**config.mk**
```make
export PLATFORM = asap7
export DESIGN_NAME = fetch_unit
export DESIGN_NICKNAME = d
export VERILOG_FILES = /design/src/rtl/risc_pkg.sv /design/src/rtl/fetch_queue.sv /design/src/rtl/fetch_unit.sv
export SDC_FILE = /design/constraint.sdc
export NUM_CORES = 1
export LEC_CHECK = 0
export ABC_AREA = 1
export BUFFER_PORTS_ARGS = -buffer_cell BUFx2_ASAP7_75t_R
export CAP_MARGIN = 20
export CORE_UTILIZATION = 30
export CORNER = BC
export DETAILED_ROUTE_END_ITERATION = 10
export PLACE_DENSITY = 0.57
export SLEW_MARGIN = 20
export SYNTH_ARGS = -nofsm -noshare
export SYNTH_HDL_FRONTEND = slang
export SYNTH_SLANG_ARGS = --single-unit
```
**constraint.sdc**
```tcl
# times in ps, capacitances in fF
create_clock -name clk -period 410 [get_ports clk]
set_input_delay 41 -clock clk [delete_from_list [all_inputs] [get_ports clk]]
set_output_delay 41 -clock clk [all_outputs]
set_load 0.5 [all_outputs]
```
**src/rtl/risc_pkg.sv**
```systemverilog
// Shared core-wide constants: datapath width, instruction width/size, reset PC.
package risc_pkg;
   localparam int          XLEN        = 32;
   localparam int          ILEN        = 32;
   localparam int          INSTR_BYTES = 4;
   localparam logic [31:0] RESET_PC    = 32'h0000_0000;
endpackage

```
**src/rtl/fetch_queue.sv**
```systemverilog
// Small synchronous FIFO holding fetched {instr, pc} entries; head is read from storage flops.
module fetch_queue #(
   parameter int               WIDTH = 64,
   parameter int               DEPTH = 4,
   parameter logic [WIDTH-1:0] INIT  = '0
) (
   input  logic                     clk,
   input  logic                     areset,
   input  logic                     flush,
   input  logic                     push,
   input  logic [WIDTH-1:0]         push_data,
   input  logic                     pop,
   output logic [WIDTH-1:0]         head,
   output logic                     not_empty,
   output logic [$clog2(DEPTH):0]   count
);
   localparam int AW = $clog2(DEPTH);

   logic [WIDTH-1:0] mem [DEPTH];
   logic [AW-1:0]    wr_ptr, rd_ptr;

   always_ff @(posedge clk or negedge areset) begin
      if (!areset) begin
         wr_ptr <= '0;
         rd_ptr <= '0;
         count  <= '0;
         for (int i = 0; i < DEPTH; i++) mem[i] <= INIT;
      end else if (flush) begin
         // flush wins over any push/pop presented in the same cycle
         wr_ptr <= '0;
         rd_ptr <= '0;
         count  <= '0;
      end else begin
         if (push) begin
            mem[wr_ptr] <= push_data;
            wr_ptr      <= wr_ptr + AW'(1);
         end
         if (pop) rd_ptr <= rd_ptr + AW'(1);
         count <= count + (AW+1)'(push) - (AW+1)'(pop);
      end
   end

   assign head      = mem[rd_ptr];
   assign not_empty = (count != '0);
endmodule

```
**src/rtl/fetch_unit.sv**
```systemverilog
// Instruction fetch: credit-limited request issue, in-order response capture into a
// prefetch queue, and redirect handling that drops responses still in flight.
module fetch_unit #(
   parameter int              XLEN     = risc_pkg::XLEN,
   parameter int              DEPTH    = 4,
   parameter logic [XLEN-1:0] RESET_PC = XLEN'(risc_pkg::RESET_PC)
) (
   input  logic                      clk,
   input  logic                      areset,
   input  logic                      load,
   input  logic                      redir_valid,
   input  logic [XLEN-1:0]           redir_pc,
   output logic                      imem_req_valid,
   output logic [XLEN-1:0]           imem_req_addr,
   input  logic                      imem_req_ready,
   input  logic                      imem_rsp_valid,
   input  logic [risc_pkg::ILEN-1:0] imem_rsp_data,
   output logic                      instr_valid,
   input  logic                      instr_ready,
   output logic [risc_pkg::ILEN-1:0] Instr,
   output logic [XLEN-1:0]           PC,
   output logic                      misalign_err
);
   localparam int              CW   = $clog2(DEPTH) + 1;
   localparam int              QW   = risc_pkg::ILEN + XLEN;
   localparam logic [XLEN-1:0] STEP = XLEN'(risc_pkg::INSTR_BYTES);

   logic [XLEN-1:0] fetch_pc, rsp_pc, redir_tgt;
   logic [CW-1:0]   inflight, drop, occupancy;
   logic [CW:0]     credit_used;
   logic            req_fire, rsp_take, push, pop, q_valid;
   logic [QW-1:0]   q_head;

   assign redir_tgt   = {redir_pc[XLEN-1:2], 2'b00};
   assign credit_used = {1'b0, inflight} + {1'b0, occupancy};

   // Every outstanding request owns a queue slot, so the queue can never overflow.
   assign imem_req_valid = areset & load & ~redir_valid & (credit_used < (CW+1)'(DEPTH));
   assign imem_req_addr  = fetch_pc;
   assign req_fire       = imem_req_valid & imem_req_ready;
   assign rsp_take       = imem_rsp_valid & (inflight != '0);
   assign push           = rsp_take & (drop == '0) & ~redir_valid;
   assign pop            = q_valid & instr_ready & ~redir_valid;

   always_ff @(posedge clk or negedge areset) begin
      if (!areset) begin
         fetch_pc     <= RESET_PC;
         rsp_pc       <= RESET_PC;
         inflight     <= '0;
         drop         <= '0;
         misalign_err <= 1'b0;
      end else begin
         inflight     <= inflight + CW'(req_fire) - CW'(rsp_take);
         misalign_err <= redir_valid & (redir_pc[1:0] != 2'b00);
         if (redir_valid) begin
            // a response arriving with the redirect is discarded now, the rest later
            fetch_pc <= redir_tgt;
            rsp_pc   <= redir_tgt;
            drop     <= inflight - CW'(rsp_take);
         end else begin
            if (req_fire)               fetch_pc <= fetch_pc + STEP;
            if (push)                   rsp_pc   <= rsp_pc + STEP;
            if (rsp_take && drop != '0) drop     <= drop - CW'(1);
         end
      end
   end

   fetch_queue #(
      .WIDTH (QW),
      .DEPTH (DEPTH),
      .INIT  ({{risc_pkg::ILEN{1'b0}}, RESET_PC})
   ) u_queue (
      .clk       (clk),
      .areset    (areset),
      .flush     (redir_valid),
      .push      (push),
      .push_data ({imem_rsp_data, rsp_pc}),
      .pop       (pop),
      .head      (q_head),
      .not_empty (q_valid),
      .count     (occupancy)
   );

   assign instr_valid = q_valid;
   assign Instr       = q_head[QW-1:XLEN];
   assign PC          = q_head[XLEN-1:0];
endmodule

```
Word level (Yosys, flattened, before mapping)
Index checks and enable logic that the tools add are counted.
{"block": "totals", "ff_bits": 334, "input_bits": 71, "output_inout_bits": 99, "wordCells": 69}
{"block": "op_classes", "n_addsub": 11, "n_lt_le_gt_ge": 4, "n_mux": 17, "bitwise": 13, "reduce_logical": 12}
{"cell": "256-bit bitwise mux", "count": 1}
{"cell": "64-bit two-way mux", "count": 3}
{"cell": "64-bit binary-select mux with 2-bit select", "count": 1}
{"cell": "64-bit demux with 2-bit select", "count": 1}
{"cell": "32-bit two-way mux", "count": 4}
{"cell": "32-bit by 3-bit adder with 32-bit output, second input constant", "count": 2}
{"cell": "1-bit bitwise AND", "count": 10}
{"cell": "2-bit nonzero test", "count": 5}
{"cell": "3-bit two-way mux", "count": 3}
{"cell": "3-bit nonzero test", "count": 3}
{"cell": "3-bit by 1-bit subtractor with 3-bit output", "count": 3}
{"cell": "2-bit two-way mux", "count": 4}
{"cell": "3-bit by 1-bit adder with 3-bit output", "count": 2}
{"cell": "3-bit greater-or-equal comparator, second input constant", "count": 2}
{"cell": "2-bit NOT with 3-bit output", "count": 2}
{"cell": "2-bit by 1-bit adder with 2-bit output, second input constant", "count": 2}
{"cell": "3-bit by 3-bit adder with 4-bit output", "count": 1}
{"cell": "4-bit by 3-bit less-than comparator with 1-bit output, second input constant", "count": 1}
{"cell": "3-bit logical NOT", "count": 1}
{"cell": "3-bit by 1-bit less-than comparator with 1-bit output, second input constant", "count": 1}
{"cell": "3-bit by 1-bit subtractor with 3-bit output, second input constant", "count": 1}
{"cell": "1-bit logical AND", "count": 2}
{"cell": "2-bit AND reduction", "count": 1}
{"cell": "1-bit NOT", "count": 1}

Longest topological paths before layout
{"block": "logic_depth", "depth_word": 7, "mapped_depth": 11, "mapped_depth_nobuf": 10}

Cells and area by module
Synthesis repeated with hierarchy kept, for this count alone.
{"block": "hier_totals", "cells_unflattened": 2166, "hier_area_um2": 304.970}
{"module": "fetch_queue", "n_inst": 1, "cells_each": 1594, "area_per_inst_um2": 232.084, "seq_area_each_um2": 99.698}
{"module": "fetch_unit", "n_inst": 1, "cells_each": 572, "area_per_inst_um2": 72.885, "seq_area_each_um2": 25.398}

Worst setup path after synthesis
No wires, ideal clock.
{"block": "synth_path", "path_type": "reg-to-reg", "start": "reg inflight[0]", "end": "reg u_queue.count[2]", "setup_time_ps": 14.7, "arrival_ps": 221.1, "required_ps": 395.3, "slack_ps": 174.2, "path_stages_with_launch": 12, "cell_sequence": "DFFASRHQNx1 BUFx6f INVx2 OA21x2 NAND2x2 NOR2x2 INVx1 OR2x2 FAx1 NAND2x1 AND2x2 OA21x2"}
{"block": "synth_via", "elab_chain_cells": 7}
{"element": "start: declaration", "line": "fetch_unit.sv:29", "source": "logic [CW-1:0] inflight, drop, occupancy;"}
{"element": "start signal: assignment", "line": "fetch_unit.sv:53", "source": "inflight <= inflight + CW'(req_fire) - CW'(rsp_take);"}
{"element": "3-bit nonzero test", "line": "fetch_unit.sv:41", "source": "assign rsp_take = imem_rsp_valid & (inflight != '0);"}
{"element": "1-bit bitwise AND", "line": "fetch_unit.sv:41"}
{"element": "1-bit bitwise AND (2 in series)", "line": "fetch_unit.sv:42", "source": "assign push = rsp_take & (drop == '0) & ~redir_valid;"}
{"element": "3-bit by 1-bit adder with 3-bit output", "line": "fetch_queue.sv:39", "source": "count <= count + (AW+1)'(push) - (AW+1)'(pop);"}
{"element": "3-bit by 1-bit subtractor with 3-bit output", "line": "fetch_queue.sv:39"}
{"element": "3-bit two-way mux", "line": "fetch_queue.sv:28", "source": "end else if (flush) begin"}
{"element": "end signal: assignment", "line": "fetch_queue.sv:39"}
{"element": "end: declaration", "line": "fetch_queue.sv:15", "source": "output logic [$clog2(DEPTH):0] count"}
Every way passes these cells.
A chain may end at the register's enable or synchronous reset.

Final worst setup path
{"block": "layout_path", "start": "reg u_queue.rd_ptr[0]", "end": "out PC[19]"}
{"block": "layout_via", "elab_chain_cells": 4}
{"element": "start: declaration", "line": "fetch_queue.sv:20", "source": "logic [AW-1:0] wr_ptr, rd_ptr;"}
{"element": "start signal: assignment", "line": "fetch_queue.sv:38", "source": "if (pop) rd_ptr <= rd_ptr + AW'(1);"}
{"element": "2-bit NOT with 3-bit output (not written as such)", "line": "fetch_queue.sv:43", "source": "assign head = mem[rd_ptr];"}
{"element": "64-bit binary-select mux with 2-bit select", "line": "fetch_queue.sv:43"}
{"element": "64-bit two-way mux (not written as such) (2 in series)", "line": "fetch_queue.sv:43"}
{"element": "end: declaration", "line": "fetch_unit.sv:21", "source": "output logic [XLEN-1:0] PC,"}
Every way passes these cells. The select of a mux whose other input is x is not followed.

==> flow_results.xml <==
<?xml version="1.0" encoding="UTF-8"?>
<metrics>
  <group name="cts">
    <metric name="htree_levels" unit="">1</metric>
    <metric name="cts_root_buffer" unit="">BUFx8_ASAP7_75t_R</metric>
    <metric name="clk_pin_slew_worst_paths" unit="ps">16</metric>
    <metric name="tritoncts_num_sinks" unit="">322</metric>
    <metric name="postCtsSetupRepairBufs" unit="">0</metric>
    <metric name="clock_tree.buffer_depth" unit="">3</metric>
    <metric name="worst_skew_pair.late_latency" unit="ps">70</metric>
    <metric name="cts_buffers" unit="">18</metric>
    <metric name="cts_tree" unit="">done</metric>
  </group>
  <group name="worst_hold_path">
    <metric name="worstHoldPathCells" unit="">4</metric>
    <metric name="whs_endpoint" unit="">imem_req_addr[14]</metric>
    <metric name="hold_path_class" unit="">in -&gt; reg</metric>
    <metric name="timing.hold.worst.start" unit="">redir_pc[14]</metric>
  </group>
  <group name="logic_synthesis">
    <metric name="synth-seq-area-share" unit="%">46.7</metric>
    <metric name="async_set_or_reset_register_ratio_after_synthesis" unit="%">100</metric>
    <metric name="synthesized_instance_count" unit="">1877</metric>
    <metric name="flip_flop_and_latch_count_after_synthesis" unit="">322</metric>
    <metric name="synth_cell_types" unit="">35</metric>
    <metric name="synth-main-ff-cell" unit="">DFFASRHQNx1_ASAP7_75t_R</metric>
    <metric name="avgSynthCellArea" unit="um^2">0.139</metric>
    <metric name="synth.yosys.warnings" unit="">1</metric>
    <metric name="mapped_cell_area" unit="um^2">262</metric>
  </group>
  <group name="setup_path">
    <metric name="setup.worst_path.class" unit="">reg -&gt; out</metric>
    <metric name="cp.buffers_inverters" unit="">3</metric>
    <metric name="cells_along_the_critical_path" unit="">INVx3 &gt; BUFx3 &gt; AO21x1 &gt; AO21x1 &gt; NAND2x1 &gt; BUFx2</metric>
    <metric name="critical_path_peak_fanout" unit="">67</metric>
    <metric name="crit_cells" unit="">6</metric>
    <metric name="timing.critical_path.arrival" unit="ps">298</metric>
    <metric name="critPathSlowestCell" unit="">DFFASRHQNx1_ASAP7_75t_R</metric>
    <metric name="startpoint_kind_of_the_worst_setup_timing_path" unit="">flop</metric>
    <metric name="setup.worst_path.end_class" unit="">output port</metric>
    <metric name="cpPeakStageDelay" unit="ps">51</metric>
    <metric name="critical-path-top-cell-by-count" unit="">AO21x1_ASAP7_75t_R</metric>
    <metric name="cpLargestDelayFamily" unit="">buffers and inverters</metric>
    <metric name="cp.required" unit="ps">369</metric>
    <metric name="reg2reg_from" unit="">inflight[0]</metric>
    <metric name="rr_worst_depth" unit="">8</metric>
    <metric name="ff2ff_setup_slack" unit="ps">86</metric>
    <metric name="r2r_end" unit="">u_queue.mem[101]</metric>
  </group>
  <group name="die">
    <metric name="fp.coreArea" unit="um^2">868</metric>
    <metric name="die_width" unit="um">31.5</metric>
    <metric name="placement_rows" unit="">109</metric>
    <metric name="floorplan.die_area" unit="um^2">994</metric>
    <metric name="dieHeight" unit="um">31.5</metric>
    <metric name="floorplan.initialDensity" unit="%">30.1</metric>
    <metric name="io_pins" unit="">170</metric>
  </group>
  <group name="power_and_ir_drop">
    <metric name="power-per-cell-area" unit="mW/mm^2">14000</metric>
    <metric name="power.ir.vdd_worst" unit="V">0.00581</metric>
    <metric name="p_leak" unit="nW">152</metric>
  </group>
  <group name="run">
    <metric name="maxCapViolations" unit="">0</metric>
  </group>
  <group name="placed_design">
    <metric name="placement.cell_area" unit="um^2">285</metric>
    <metric name="place_hpwl" unit="mm">4.10</metric>
    <metric name="globalplace.congestion" unit="">0.545</metric>
    <metric name="dpl_worst_slack" unit="ps">71.2</metric>
    <metric name="io_buffer_count" unit="">165</metric>
  </group>
  <group name="sta">
    <metric name="report.final.setup_viol" unit="">0</metric>
    <metric name="worst-slew-pin-transition" unit="ps">194</metric>
    <metric name="post-route-period-util" unit="%">82.6</metric>
    <metric name="final-hold-violation-count" unit="">0</metric>
    <metric name="setup_skew_after_layout" unit="ps">8.31</metric>
    <metric name="postLayoutSetupSlackWorst" unit="ps">71.1</metric>
    <metric name="final.setup.tns" unit="ps">0</metric>
    <metric name="rsz_0062_raised_after_global_routing" unit="">false</metric>
    <metric name="fmax" unit="MHz">2950</metric>
    <metric name="timing.slew.headroom" unit="%">39.4</metric>
    <metric name="post-route-min-period" unit="ps">339</metric>
    <metric name="final_max_slew_viol_count" unit="">0</metric>
  </group>
  <group name="route">
    <metric name="routed-via-count" unit="">18300</metric>
    <metric name="m4_length" unit="um">621</metric>
    <metric name="vias_per_cell" unit="">6.83</metric>
    <metric name="m2_routed_wirelength_after_detailed_routing" unit="mm">2.64</metric>
    <metric name="drt-pass1-iter-count" unit="">4</metric>
    <metric name="route.antenna.remaining_nets" unit="">0</metric>
    <metric name="drc_errors" unit="">0</metric>
    <metric name="wl_per_cell" unit="um">2.31</metric>
    <metric name="number_of_violations_reported_at_the_end_of_detailed_routing_iteration_0" unit="">377</metric>
    <metric name="detailed_route_wl" unit="mm">6.20</metric>
    <metric name="wl_m3" unit="mm">2.84</metric>
  </group>
  <group name="layout">
    <metric name="finish.instance_area" unit="um^2">301</metric>
    <metric name="nNetsFinal" unit="">2474</metric>
    <metric name="n_antenna_cell" unit="">0</metric>
    <metric name="final_layout_size_suffix_gt1_share" unit="%">24.0</metric>
    <metric name="area_delta_synth_final" unit="%">15.1</metric>
  </group>
  <group name="status">
    <metric name="status" unit="">finished clean</metric>
  </group>
  <group name="global_routing">
    <metric name="grt_start_max_net_pins" unit="">127</metric>
    <metric name="grt.total_usage" unit="%">7.34</metric>
    <metric name="first_global_vias" unit="">16500</metric>
    <metric name="global_route.overflow_total" unit="">0</metric>
    <metric name="grt_first_pass_wirelength" unit="mm">9.46</metric>
  </group>
</metrics>
-- worst max path at each step --
stage	from	endpoint	slack [ps]
floorplan	inflight[0]	u_queue.count[2]	174
global placement	areset	imem_req_addr[16]	75
detailed placement	areset	imem_req_addr[7]	71
CTS	u_queue.rd_ptr[0]	PC[19]	69
global route	u_queue.rd_ptr[0]	PC[8]	58
finish	u_queue.rd_ptr[0]	PC[19]	71
-- flip-flops by register name, summed over array words and instances, names as in the netlist --
register and count:
u_queue.wr_ptr 2, misalign_err 1, u_queue.count 3, imem_req_addr 30, u_queue.mem 248, u_queue.rd_ptr 2, drop 3, inflight 3
rsp_pc 30
-- cell type report --
| class | instances | area [um^2] |
|---|---|---|
| Clock buffer | 26 | 6.95 |
| Timing Repair Buffer | 307 | 23.8 |
| Fill cell | 4077 | 567 |
| Inverter | 198 | 8.79 |
| Tie cell | 326 | 14.3 |
| Tap cell | 273 | 7.96 |
| Multi-Input combinational cell | 1228 | 117 |
| Clock inverter | 4 | 0.569 |
| Sequential cell | 322 | 122 |
-- Yosys cell counts (all sizes together) (3+ instances only) --
cell | n | area share, %
INV | 198 | 3.3
NOR2 | 202 | 6.8
OA21 | 144 | 5.6
AO221 | 5 | 0.28
AO21 | 425 | 14
AND4 | 8 | 0.31
NOR3 | 5 | 0.31
AOI21 | 20 | 0.89
AND3 | 11 | 0.37
NAND2 | 253 | 8.5
OAI21 | 57 | 2.5
DFFASRHQN | 322 | 47
BUF | 127 | 5.4
OA211 | 3 | 0.13
XOR2 | 25 | 1.5
AND2 | 36 | 1.2
OR4 | 11 | 0.43
NAND3 | 12 | 0.74
-- where the power goes --
part / switching (mW) / leakage, nW / internal, mW
clock network: 0.424 / 7.13 / 0.481
logic: 0.815 / 106 / 0.887
registers: 0.204 / 39.3 / 1.40
-- cell families (layout without fill, tap and decap cells) --
group                    after synthesis  count (layout)  synth area share [%]
buffers and inverters                325             535                  8.76
adder cells (fa/ha/maj)                4               4                 0.256
flip-flops                           322             322                  46.7
AND/OR/NAND/NOR                      540             540                  18.7
XOR/XNOR                              25              25                  1.53
AO/OA/AOI/OAI                        659             659                  24.0
other                                  2             326                0.0334
-- placed cells by master, fill, tap and decap left out, types with 10 or more instances in the layout --
cell / Yosys / layout
NAND3x1_ASAP7_75t_R: 12 / 12
OA21x2_ASAP7_75t_R: 144 / 144
AOI21x1_ASAP7_75t_R: 20 / 20
BUFx16f_ASAP7_75t_R: 0 / 17
BUFx6f_ASAP7_75t_R: 9 / 13
AO21x2_ASAP7_75t_R: 14 / 14
INVx1_ASAP7_75t_R: 192 / 190
BUFx3_ASAP7_75t_R: 11 / 15
AND3x1_ASAP7_75t_R: 11 / 10
DFFASRHQNx1_ASAP7_75t_R: 322 / 322
AO21x1_ASAP7_75t_R: 411 / 411
OAI21x1_ASAP7_75t_R: 57 / 57
TIEHIx1_ASAP7_75t_R: 1 / 322
BUFx2_ASAP7_75t_R: 77 / 279
NAND2x1_ASAP7_75t_R: 251 / 251
XOR2x2_ASAP7_75t_R: 25 / 25
NOR2x1_ASAP7_75t_R: 200 / 200
AND2x2_ASAP7_75t_R: 36 / 36
-- timing repair --
item	CTS	global route
hold endpoints to repair	192	9
hold buffers	108	6
gates resized for setup	0	0
-- routing by layer --
metal | up-vias | part of all wire [%] | track usage (%)
M3 | 1072 | 46 | 13.8
M4 | 86 | 10 | 1.97
M1 | 6776 | - | -
M5 | 0 | 1.6 | 0.768
M7 | - | 0 | 0
M2 | 10400 | 43 | 19.5
M6 | 0 | 0 | 0
-- stage by stage --
| stage | total power [mW] | util, % | hold slack [ps] | std cells |
|---|---|---|---|---|
| floorplan | 2.88 | - | 24.1 | 2201 |
| global placement | 3.31 | 32.8 | 40.3 | 2539 |
| detailed placement | 3.32 | 32.8 | 39.0 | 2539 |
| CTS | 4.25 | 34.6 | 0.105 | 2677 |
| global route | 4.37 | 34.7 | 0.268 | 2684 |
| finish | 4.21 | 34.7 | 1.99 | 2684 |
-- worst reg2reg max path, delay by kind of cell (launching register included) --
family                 cells  stage delay [ps]
buffers and inverters      2               78
flip-flops                 1               61
AND/OR/NAND/NOR            4              128
AO/OA/AOI/OAI              2               40
No activity file was read; power rests on OpenSTA's default activity.
